<file path="src/rtl/knight_rider_fader.sv">
// rtl/knight_rider_fader.sv - PWM fader: eight decaying brightness levels driven by a ring-counter position.
// Optional KNIGHT_RIDER_FADER_ONEHOT_CHECK_EN rejects non-one-hot steps and raises a sticky err_o.
module knight_rider_fader #(
    parameter int PWM_W       = 4,
    parameter int DECAY_SHIFT = 1
) (
    input  logic       clk_i,
    input  logic       sys_rst_n_i,
    input  logic [7:0] pos_i,
    input  logic       step_i,
    output logic [7:0] led_o,
    output logic       err_o
);

    localparam logic [PWM_W-1:0] LVL_MAX = '1;

    logic [PWM_W-1:0] level_q [8];
    logic [PWM_W-1:0] level_d [8];
    logic [PWM_W-1:0] pwm_cnt_q, pwm_cnt_d;
    logic [7:0]       led_q, led_d;
    logic             err_q, err_d;
    logic             accept;

`ifdef KNIGHT_RIDER_FADER_ONEHOT_CHECK_EN
    logic one_hot;
    assign one_hot = (pos_i != 8'h00) && ((pos_i & (pos_i - 8'd1)) == 8'h00);
    assign accept  = one_hot;
    assign err_d   = err_q | (step_i & ~one_hot);
`else
    assign accept  = 1'b1;
    assign err_d   = 1'b0;
`endif

    // Lit positions load full scale; all others decay, bottoming out at zero by the shift itself.
    always_comb begin
        pwm_cnt_d = pwm_cnt_q + 1'b1;
        for (int i = 0; i < 8; i++) begin
            level_d[i] = level_q[i];
            if (step_i && accept) begin
                level_d[i] = pos_i[i] ? LVL_MAX : (level_q[i] >> DECAY_SHIFT);
            end
            led_d[i] = (level_q[i] > pwm_cnt_q);
        end
    end

    always_ff @(posedge clk_i or negedge sys_rst_n_i) begin
        if (!sys_rst_n_i) begin
            for (int i = 0; i < 8; i++) begin
                level_q[i] <= '0;
            end
            pwm_cnt_q <= '0;
            led_q     <= 8'h00;
            err_q     <= 1'b0;
        end else begin
            for (int i = 0; i < 8; i++) begin
                level_q[i] <= level_d[i];
            end
            pwm_cnt_q <= pwm_cnt_d;
            led_q     <= led_d;
            err_q     <= err_d;
        end
    end

    assign led_o = led_q;
    assign err_o = err_q;

endmodule

</file>
<file path="config.mk">
export PLATFORM = asap7
export DESIGN_NAME = knight_rider_fader
export DESIGN_NICKNAME = d
export VERILOG_FILES = /design/src/rtl/knight_rider_fader.sv
export SDC_FILE = /design/constraint.sdc
export NUM_CORES = 1
export LEC_CHECK = 0
export BUFFER_PORTS_ARGS = -buffer_cell BUFx3_ASAP7_75t_R
export CAP_MARGIN = 20
export CORE_MARGIN = 2.5
export CORE_UTILIZATION = 49
export CORNER = WC
export CTS_CLUSTER_SIZE = 10
export DETAILED_ROUTE_END_ITERATION = 12
export PLACE_DENSITY_LB_ADDON = 0.3
export SYNTH_ARGS = -nofsm -noshare
export SYNTH_HDL_FRONTEND = slang
export SYNTH_SLANG_ARGS = --single-unit
</file>
<file path="constraint.sdc">
# times in ps, capacitances in fF
create_clock -name clk_i -period 338 [get_ports clk_i]
set_input_delay 33.8 -clock clk_i [delete_from_list [all_inputs] [get_ports clk_i]]
set_output_delay 33.8 -clock clk_i [all_outputs]
set_load 5 [all_outputs]
</file>
==> run summary, run 1 <==
run status: finished, final reports clean
# resized after CTS: 0
maximum vdd drop: 0.00168 V
Setup Skew: 8.98 ps
CP Launch Type: register
P_leak: 386 nW
worst-path cell chain: BUFx2 > OR3x1 > XNOR2x2
Reg2Reg Depth: 3
global-route wire length before repair: 878 um
commonest cells after routing, fill and taps aside: DFFASRHQNx1, TIEHIx1, BUFx2
final WL: 533 um
number of global-route vias before repair: 1,926
# setup viols final: 0
post-DP HPWL: 380 um
final antenna-violating net count: 0
TritonRoute pass-1 iters: 4
Cell Pwr Density: 5590 nW/um^2
Unique masters post-synth: 28
Wirelength per Cell: 1.54 um
CP Max Fanout: 5
CTS sink cnt: 44
# IOs: 20
Slew Limit Headroom: 42.0%
CTS tree: built
# DRC: 0
Iteration-0 DRC Markers: 58
Worst Tran Pin Value: 186 ps
nets@finish: 299
worst setup path category: register to register
Fillers: 344
number of buffers created by CTS: 5
core area: 62.6 um^2
Min-Delay Path Class: primary input to async pin
global route overflow: 0
Final Hold Fails: 0
Crit. End Element: register
critical path data required time: 399 ps
Core Rows: 29
Comb pwr share: 16.3%
antenna diode count: 0
clock power share: 29.5%
Slowest Stage Delay on Critical Path: 136 ps
Mapped Area: 31.9 um^2
number of synthesized register bits: 44
Setup Buffers After CTS: 0
Int Power: 154 uW
Via Count: 2,062
Reg clk slew, reported paths: 61 ps
Post-Synthesis Cells: 203
GPL Wtd Cong: 0.551
sequential share of power: 54.2%
initial core utilization: 51.0%
Setup TNS: 0 ps
Max Slew Vio Count: 0
clock root buffer: BUFx2
Psw: 62.6 uW
area of the multi-input gates: 12.8 um^2
total track usage: 4.01%
sequential area share after synthesis: 52.3%
R2R Path End: pwm_cnt_q[3]$_DFF_PN0_
DIE AREA: 171 um^2
CP max stage cell: DFFASRHQNx1
clock latency on the worst-skew pair: 81 ps
Sw Share: 28.9%
RSZ-0062 raised after global routing: no
share of cells above drive strength 1: 33.3%
largest net degree at the start of global routing: 42
Seq. cell area: 16.7 um^2
Util after Layout: 62.1%
Max Buffers Root-to-Sink: 2
synth warn: 1
Layout Area Growth over Synthesis: 21.8%
Die H: 13.1 um
Vias/cell: 5.96
Min Clock Period, post-route: 316 ps
DIE WIDTH: 13.1 um
arrival time at the worst endpoint: 377 ps
syn_area_per_cell: 0.157 um^2
Max Clk Rate: 3.17 GHz
IO Port Bufs: 18
R2R Setup Slk: 22 ps
reg2reg start: pwm_cnt_q[1]$_DFF_PN0_
Max-Cap Viols: 0
H-tree depth: 2
hold buffers post-CTS: 19
fin crit share: 93.4%
[power groups by stage]
| stage | Combinational, mW | Clock [mW] | Sequential (mW) |
|---|---|---|---|
| finish | 0.0354 | 0.0641 | 0.118 |
| global route | 0.0375 | 0.0686 | 0.118 |
| CTS | 0.0351 | 0.0646 | 0.118 |
| detailed placement | 0.0321 | 0 | 0.121 |
| global placement | 0.0317 | 0 | 0.121 |
| floorplan | 0.0262 | 0 | 0.120 |
[worst max-delay path: cells and delay by family (launching register included)]
family	cells	cell delay, ps
buf+inv	1	61
xor+xnor	1	45
flops	1	136
simple gates	1	54
[flip-flops by register name, summed over array words and instances (netlist names)]
signal	cells
level_q	32
led_o	8
pwm_cnt_q	4
[through the flow]
step / area, um^2 / power [mW] / hold WS, ps / cells / worst slack (ps)
detailed placement: 36.7 / 0.153 / 69.9 / 319 / 25.6
floorplan: 33.8 / 0.146 / 5.55 / 246 / 29.3
finish: 38.8 / 0.217 / 15.7 / 346 / 22.2
global route: 38.8 / 0.224 / 15.4 / 346 / 17.4
global placement: 36.7 / 0.152 / 69.4 / 319 / 29.5
CTS: 38.8 / 0.217 / 2.83 / 345 / 22.1
[how the worst max path moves through the flow]
stage                           start  slack, ps  cells after the start                endpoint
2_1_floorplan  pwm_cnt_q[2]$_DFF_PN0_         29                      5      led_o[7]$_DFF_PN0_
3_3_place_gp   pwm_cnt_q[1]$_DFF_PN0_         29                      4      led_o[0]$_DFF_PN0_
3_5_place_dp   pwm_cnt_q[1]$_DFF_PN0_         26                      3  pwm_cnt_q[3]$_DFF_PN0_
4_1_cts        pwm_cnt_q[1]$_DFF_PN0_         22                      3  pwm_cnt_q[3]$_DFF_PN0_
5_1_grt        pwm_cnt_q[1]$_DFF_PN0_         17                      3  pwm_cnt_q[3]$_DFF_PN0_
6_report       pwm_cnt_q[1]$_DFF_PN0_         22                      3  pwm_cnt_q[3]$_DFF_PN0_
[layer usage]
metal / GRT usage (%) / wire [um]
M4: 1.71 / 42
M2: 7.83 / 184
M5: 1.45 / 23
M3: 8.43 / 282
M7: 0 / 0
M6: 0 / 0
[cell usage after synthesis]
library cell	number	share of area, %
XOR2x2	1	0.50
AO222x2	2	1.1
MAJx2	13	5.3
AO211x2	2	1.5
NAND2x1	6	1.6
OAI21x1	5	1.8
INVx3	1	0.23
NAND2x2	2	0.91
AO22x1	5	2.1
AO221x1	1	0.46
OA21x2	6	1.9
DFFASRHQNx1	44	52
BUFx12f	1	0.82
INVx1	24	3.3
AOI21x1	19	6.9
INVx8	1	0.46
AND3x1	20	5.5
TIEHIx1	1	0.14
BUFx3	4	1.1
BUFx2	5	1.1
INVx2	2	0.37
XNOR2x2	1	0.50
OR3x1	6	1.6
TIELOx1	1	0.14
AND2x2	3	0.82
AO21x1	11	3.0
OR2x2	10	2.7
NOR2x1	6	1.6
[kinds of logic after synthesis]
family | share of synthesized area [%]
AO/OA/AOI/OAI | 18.8
flip-flops | 52.3
XOR/XNOR | 1.01
buffers and inverters | 7.40
adder cells (fa/ha/maj) | 5.35
other | 0.274
AND/OR/NAND/NOR | 14.9
[cell type report]
type	count	area share [%]
Clock buffer	7	1.84
Inverter	28	3.57
Multi-Input combinational cell	119	32.9
Sequential cell	44	42.9
Tap cell	58	4.35
Tie cell	45	5.07
Timing Repair Buffer	45	9.35
Note: power is estimated with default switching activity, not from simulation.
==> run 2, diff against run 1 <==
- CTS_BUF_LIST: not set -> BUFx8_ASAP7_75t_R
- SLEW_MARGIN: not set -> 5
==> run 2 against run 1 <==
- the run now ends with hold timing unresolved
- combinational power decreased by 5.9%
- maximum frequency increased by 1.2%
- clock skew decreased by 5.8 ps
- via count decreased by 1.8%
- count of clock-buffer cells in the layout unchanged
- cell count decreased by 3.8%
- core utilization decreased by 0.70 points
- non-clock buffer count decreased by 13
- hold slack got worse by 18 ps
- worst setup slack improved by 3.9 ps
- global-route usage decreased by 0.11 points
- clock power increased by 45%
- largest power group unchanged
==> run summary, run 2 (synthesized netlist as in run 1, its figures left out) <==
nets@finish: 286
reg2reg start: pwm_cnt_q[1]$_DFF_PN0_
run status: finished with violations
# IOs: 20
Max Slew Vio Count: 0
violated checks: hold timing
# setup viols final: 0
H-tree depth: 2
post-DP HPWL: 380 um
antenna diode count: 0
GPL Wtd Cong: 0.551
Fillers: 340
R2R Setup Slk: 26 ps
Slowest Stage Delay on Critical Path: 125 ps
CTS sink cnt: 44
share of cells above drive strength 1: 30.2%
clock root buffer: BUFx8
global-route wire length before repair: 857 um
Iteration-0 DRC Markers: 59
maximum vdd drop: 0.00256 V
# resized after CTS: 0
Setup Skew: 3.22 ps
Worst Tran Pin Value: 197 ps
DIE AREA: 171 um^2
hold buffers post-CTS: 6
commonest cells after routing, fill and taps aside: DFFASRHQNx1, TIEHIx1, INVx1
Setup TNS: 0 ps
Min-Delay Path Class: primary input to async pin
initial core utilization: 51.0%
IO Port Bufs: 18
DIE WIDTH: 13.1 um
CP max stage cell: DFFASRHQNx1
TritonRoute pass-1 iters: 4
total track usage: 3.90%
P_leak: 385 nW
critical path data required time: 380 ps
Design Power: 245 uW
Core Rows: 29
worst setup path startpoint: pwm_cnt_q[1]$_DFF_PN0_
Layout Area Growth over Synthesis: 20.4%
CP Max Fanout: 5
max reg flops: 32
Crit. End Element: register
Max Clk Rate: 3.21 GHz
GR peak layer: M3
grt M3 use: 8.02%
Via Count: 2,024
Most flops, register: level_q
sequential share of power: 48.4%
Wirelength per Cell: 1.56 um
Final Hold Fails: 10
core area: 62.6 um^2
arrival time at the worst endpoint: 353 ps
M4 Usage GRT: 1.59%
Int Power: 181 uW
Psw: 63.8 uW
clock power share: 38.0%
Die H: 13.1 um
WHS: -2.33 ps
CP Launch Type: register
grt M2 use: 7.73%
worst setup path category: register to register
Comb pwr share: 13.6%
RSZ-0062 raised after global routing: no
Sw Share: 26.0%
number of global-route vias before repair: 1,855
CTS tree: built
final WL: 520 um
number of buffers created by CTS: 5
largest net degree at the start of global routing: 45
Cell Pwr Density: 6380 nW/um^2
Max-Cap Viols: 0
Max Buffers Root-to-Sink: 2
clock latency on the worst-skew pair: 68 ps
global route overflow: 0
Min Clock Period, post-route: 312 ps
final antenna-violating net count: 0
Vias/cell: 6.08
worst-path cell chain: BUFx2 > OR3x1 > XNOR2x2
Slew Limit Headroom: 38.5%
fin crit share: 92.3%
Reg clk slew, reported paths: 24 ps
# DRC: 0
Setup Buffers After CTS: 0
[run 2: cell types whose count changed in the layout (fill, tap and decap cells not counted)]
| cell | before | now |
|---|---|---|
| BUFx2 | 30 | 12 |
| BUFx8 | 2 | 7 |
[run 2: final cells by class]
cell class / count / area [um^2] / area share [%]
Sequential cell: 44 / 16.7 / 43.4
Multi-Input combinational cell: 119 / 12.8 / 33.3
Timing Repair Buffer: 32 / 2.68 / 6.99
Tie cell: 45 / 1.97 / 5.13
Tap cell: 58 / 1.69 / 4.40
Inverter: 28 / 1.39 / 3.61
Clock buffer: 7 / 1.22 / 3.19
[run 2: final timing paths]
kind	end	cells past startpoint
max	pwm_cnt_q[3]$_DFF_PN0_	3
min	level_q[18]$_DFFE_PN0P_	1
max reg2reg	pwm_cnt_q[3]$_DFF_PN0_	3
min reg2reg	level_q[12]$_DFFE_PN0P_	1
max in group asynchronous	level_q[3]$_DFFE_PN0P_	1
min in group clk_i	level_q[3]$_DFFE_PN0P_	2
[run 2: critical path, delay by kind of cell, from the launching register on]
| kind | cells | cell delay [ps] |
|---|---|---|
| xor gates and xnor gates | 1 | 45 |
| buffers and inverters | 1 | 61 |
| DFF | 1 | 125 |
| and+or+nand+nor | 1 | 54 |
[run 2: through the flow]
step	setup slack [ps]	utilization, %	instance area [um^2]	cells
after global placement	29.5	58.6	36.7	319
after CTS	25.4	61.3	38.3	332
after detailed placement	25.6	58.6	36.7	319
final	26.0	61.4	38.4	333
after global routing	20.9	61.4	38.4	333
after floorplan	29.3	-	33.8	246
[run 2: layer usage]
metal | wire length, um | part of all wire (%) | up-vias
M1 | - | - | 771
M2 | 186 | 36 | 1161
M3 | 272 | 52 | 70
M4 | 38 | 7.3 | 22
M5 | 23 | 4.4 | 0
M6 | 0 | 0 | 0
M7 | 0 | 0 | -
[run 2: power by group through the flow]
| stage | Clock, mW | Sequential [mW] | Combinational, mW |
|---|---|---|---|
| after CTS | 0.0934 | 0.119 | 0.0331 |
| after floorplan | 0 | 0.120 | 0.0262 |
| after global placement | 0 | 0.121 | 0.0317 |
| after global routing | 0.0972 | 0.119 | 0.0352 |
| after detailed placement | 0 | 0.121 | 0.0321 |
| final | 0.0932 | 0.119 | 0.0333 |
==> run 3, diff against run 2 <==
- ABC_AREA: not set -> 1
- ABC_CLOCK_PERIOD_IN_PS: not set -> 338
==> run 3 against run 2 <==
- the run still ends with hold timing unresolved
- first-iteration DRC count shrank 14%
- maximum frequency is 9.3% higher
- total power decreased by 6.0%
- cell count is 2.7% lower
- synthesized area rose by 4.8%
- clock skew down 0.14 ps
- clock power down 13%
- largest cell class unchanged
- highest routed layer unchanged
==> run summary, run 3 <==
run status: finished with violations
violated checks: hold timing
number of synthesized register bits: 44
R2R Path End: led_o[4]$_DFF_PN0_
P_leak: 374 nW
post-synth top area share: 49.9%
Min Clock Period, post-route: 285 ps
DR WL M4: 35 um
synth warn: 1
main flop type after synthesis: DFFASRHQNx1
# setup viols final: 0
# IOs: 20
IO Port Bufs: 18
syn_area_per_cell: 0.167 um^2
Via Count: 1,945
global-route wire length before repair: 886 um
Post-synth top cells: DFFASRHQNx1, NOR2x1, OAI21x1
critical path's most frequent cell: OAI21x1
hold buffers post-CTS: 0
asr flop ratio synth: 100%
arrival time at the worst endpoint: 324 ps
maximum vdd drop: 0.00257 V
Int Power: 163 uW
WL M2: 188 um
WHS: -4.03 ps
worst setup path startpoint: pwm_cnt_q[3]$_DFF_PN0_
Setup crit end: led_o[4]$_DFF_PN0_
Comb pwr share: 11.9%
CP bufs+invs: 1
Reg2Reg Depth: 4
crit-path leading delay family: flip-flops
M3 WL: 272 um
final antenna-violating net count: 0
area leader, netlist: DFFASRHQNx1
Crit. End Element: register
Min-Delay Path Class: primary input to async pin
worst-path cell chain: INVx4 > NAND2x1 > OAI21x1 > OAI21x1
CP Max Fanout: 16
core area: 64.3 um^2
Most flops, register: level_q
Util after Layout: 60.3%
Slowest Stage Delay on Critical Path: 108 ps
antenna diode count: 0
Worst path depth: 4
CTS sink cnt: 44
Worst Tran Pin Value: 209 ps
nets@finish: 276
Reg clk slew, reported paths: 25 ps
Iteration-0 DRC Markers: 51
Setup Buffers After CTS: 0
global route overflow: 0
clock latency on the worst-skew pair: 68 ps
final WL: 524 um
total track usage: 3.80%
sequential area share after synthesis: 49.9%
Final Hold Fails: 14
DIE AREA: 176 um^2
TritonRoute pass-1 iters: 3
R2R Setup Slk: 53 ps
GPL Wtd Cong: 0.518
critical path data required time: 376 ps
Max Slew Vio Count: 0
clock power share: 35.3%
Vias/cell: 6.00
Slew Limit Headroom: 34.8%
Wirelength per Cell: 1.62 um
number of buffers created by CTS: 5
RSZ-0062 raised after global routing: no
Setup TNS: 0 ps
Setup Skew: 3.08 ps
Post-Synthesis Cells: 200
max reg flops: 32
count leader, synth: DFFASRHQNx1
Max Buffers Root-to-Sink: 2
Core Rows: 29
commonest cells after routing, fill and taps aside: DFFASRHQNx1, TIEHIx1, NOR2x1
# DRC: 0
Area contributors post-synth: DFFASRHQNx1, OAI21x1, NOR2x1
Unique masters post-synth: 17
sequential share of power: 52.8%
Max-Cap Viols: 0
post-DP HPWL: 382 um
Psw: 67.4 uW
initial core utilization: 52.0%
Fillers: 342
fin crit share: 84.5%
share of cells above drive strength 1: 18.0%
Die H: 13.3 um
largest net degree at the start of global routing: 45
number of global-route vias before repair: 1,826
Cell Pwr Density: 5950 nW/um^2
Max Clk Rate: 3.50 GHz
Sw Share: 29.2%
# resized after CTS: 0
CP max stage cell: DFFASRHQNx1
Mapped Area: 33.4 um^2
H-tree depth: 2
reg2reg start: pwm_cnt_q[3]$_DFF_PN0_
Layout Area Growth over Synthesis: 15.9%
CP Launch Type: register
DIE WIDTH: 13.3 um
CTS tree: built
worst setup path category: register to register
clock root buffer: BUFx8
==> run 3: area by class of cell <==
cell class / instances / area (um^2) / share of cell area (%)
clock inverters: 3 / 0.175 / 0.452
repair buffers: 23 / 1.94 / 5.01
clock buffers: 5 / 0.875 / 2.26
inverters: 21 / 1.09 / 2.82
well taps: 58 / 1.69 / 4.37
tie cells: 45 / 1.97 / 5.08
flip-flops and latches: 44 / 16.7 / 43.1
multi-input cells: 125 / 14.3 / 36.9
==> run 3: metal layers <==
| metal | track usage [%] | vias up | part of all wire, % |
|---|---|---|---|
| M1 | - | 741 | - |
| M3 | 7.63 | 78 | 52 |
| M6 | 0 | 0 | 0 |
| M4 | 1.25 | 24 | 6.7 |
| M5 | 1.57 | 0 | 5.0 |
| M2 | 8.00 | 1102 | 36 |
| M7 | 0 | - | 0 |
==> run 3: power groups by stage <==
stage               sequential, mW  combinational [mW]  clock (mW)
finish                       0.122              0.0274      0.0813
global route                 0.122              0.0293      0.0865
CTS                          0.122              0.0274      0.0825
detailed placement           0.124              0.0274           0
global placement             0.124              0.0269           0
floorplan                    0.123              0.0221           0
==> run 3: worst min-delay path by stage <==
stage,to,slack (ps),cells past startpoint
global route,level_q[23]$_DFFE_PN0P_,3,1
finish,level_q[23]$_DFFE_PN0P_,-4,1
floorplan,led_o[0]$_DFF_PN0_,6,0
detailed placement,level_q[23]$_DFFE_PN0P_,80,1
CTS,level_q[23]$_DFFE_PN0P_,3,1
global placement,level_q[23]$_DFFE_PN0P_,78,1
==> run 3: cell families after synthesis <==
logic type / count (synthesis) / synth area share, %
AOI/OAI and AO/OA: 64 / 24.4
xor gates and xnor gates: 3 / 1.44
buffers and inverters: 29 / 7.02
DFF: 44 / 49.9
other: 2 / 0.262
and+or+nand+nor: 58 / 16.9
==> run 3: stage by stage <==
| step | setup slack, ps | total power [mW] | instance area (um^2) | std cells |
|---|---|---|---|---|
| 2_1_floorplan | 61.9 | 0.145 | 35.3 | 243 |
| 3_3_place_gp | 57.4 | 0.151 | 37.7 | 316 |
| 3_5_place_dp | 54.8 | 0.152 | 37.7 | 316 |
| 5_1_grt | 40.5 | 0.238 | 38.7 | 324 |
| 6_report | 52.5 | 0.230 | 38.7 | 324 |
| 4_1_cts | 50.9 | 0.232 | 38.7 | 324 |
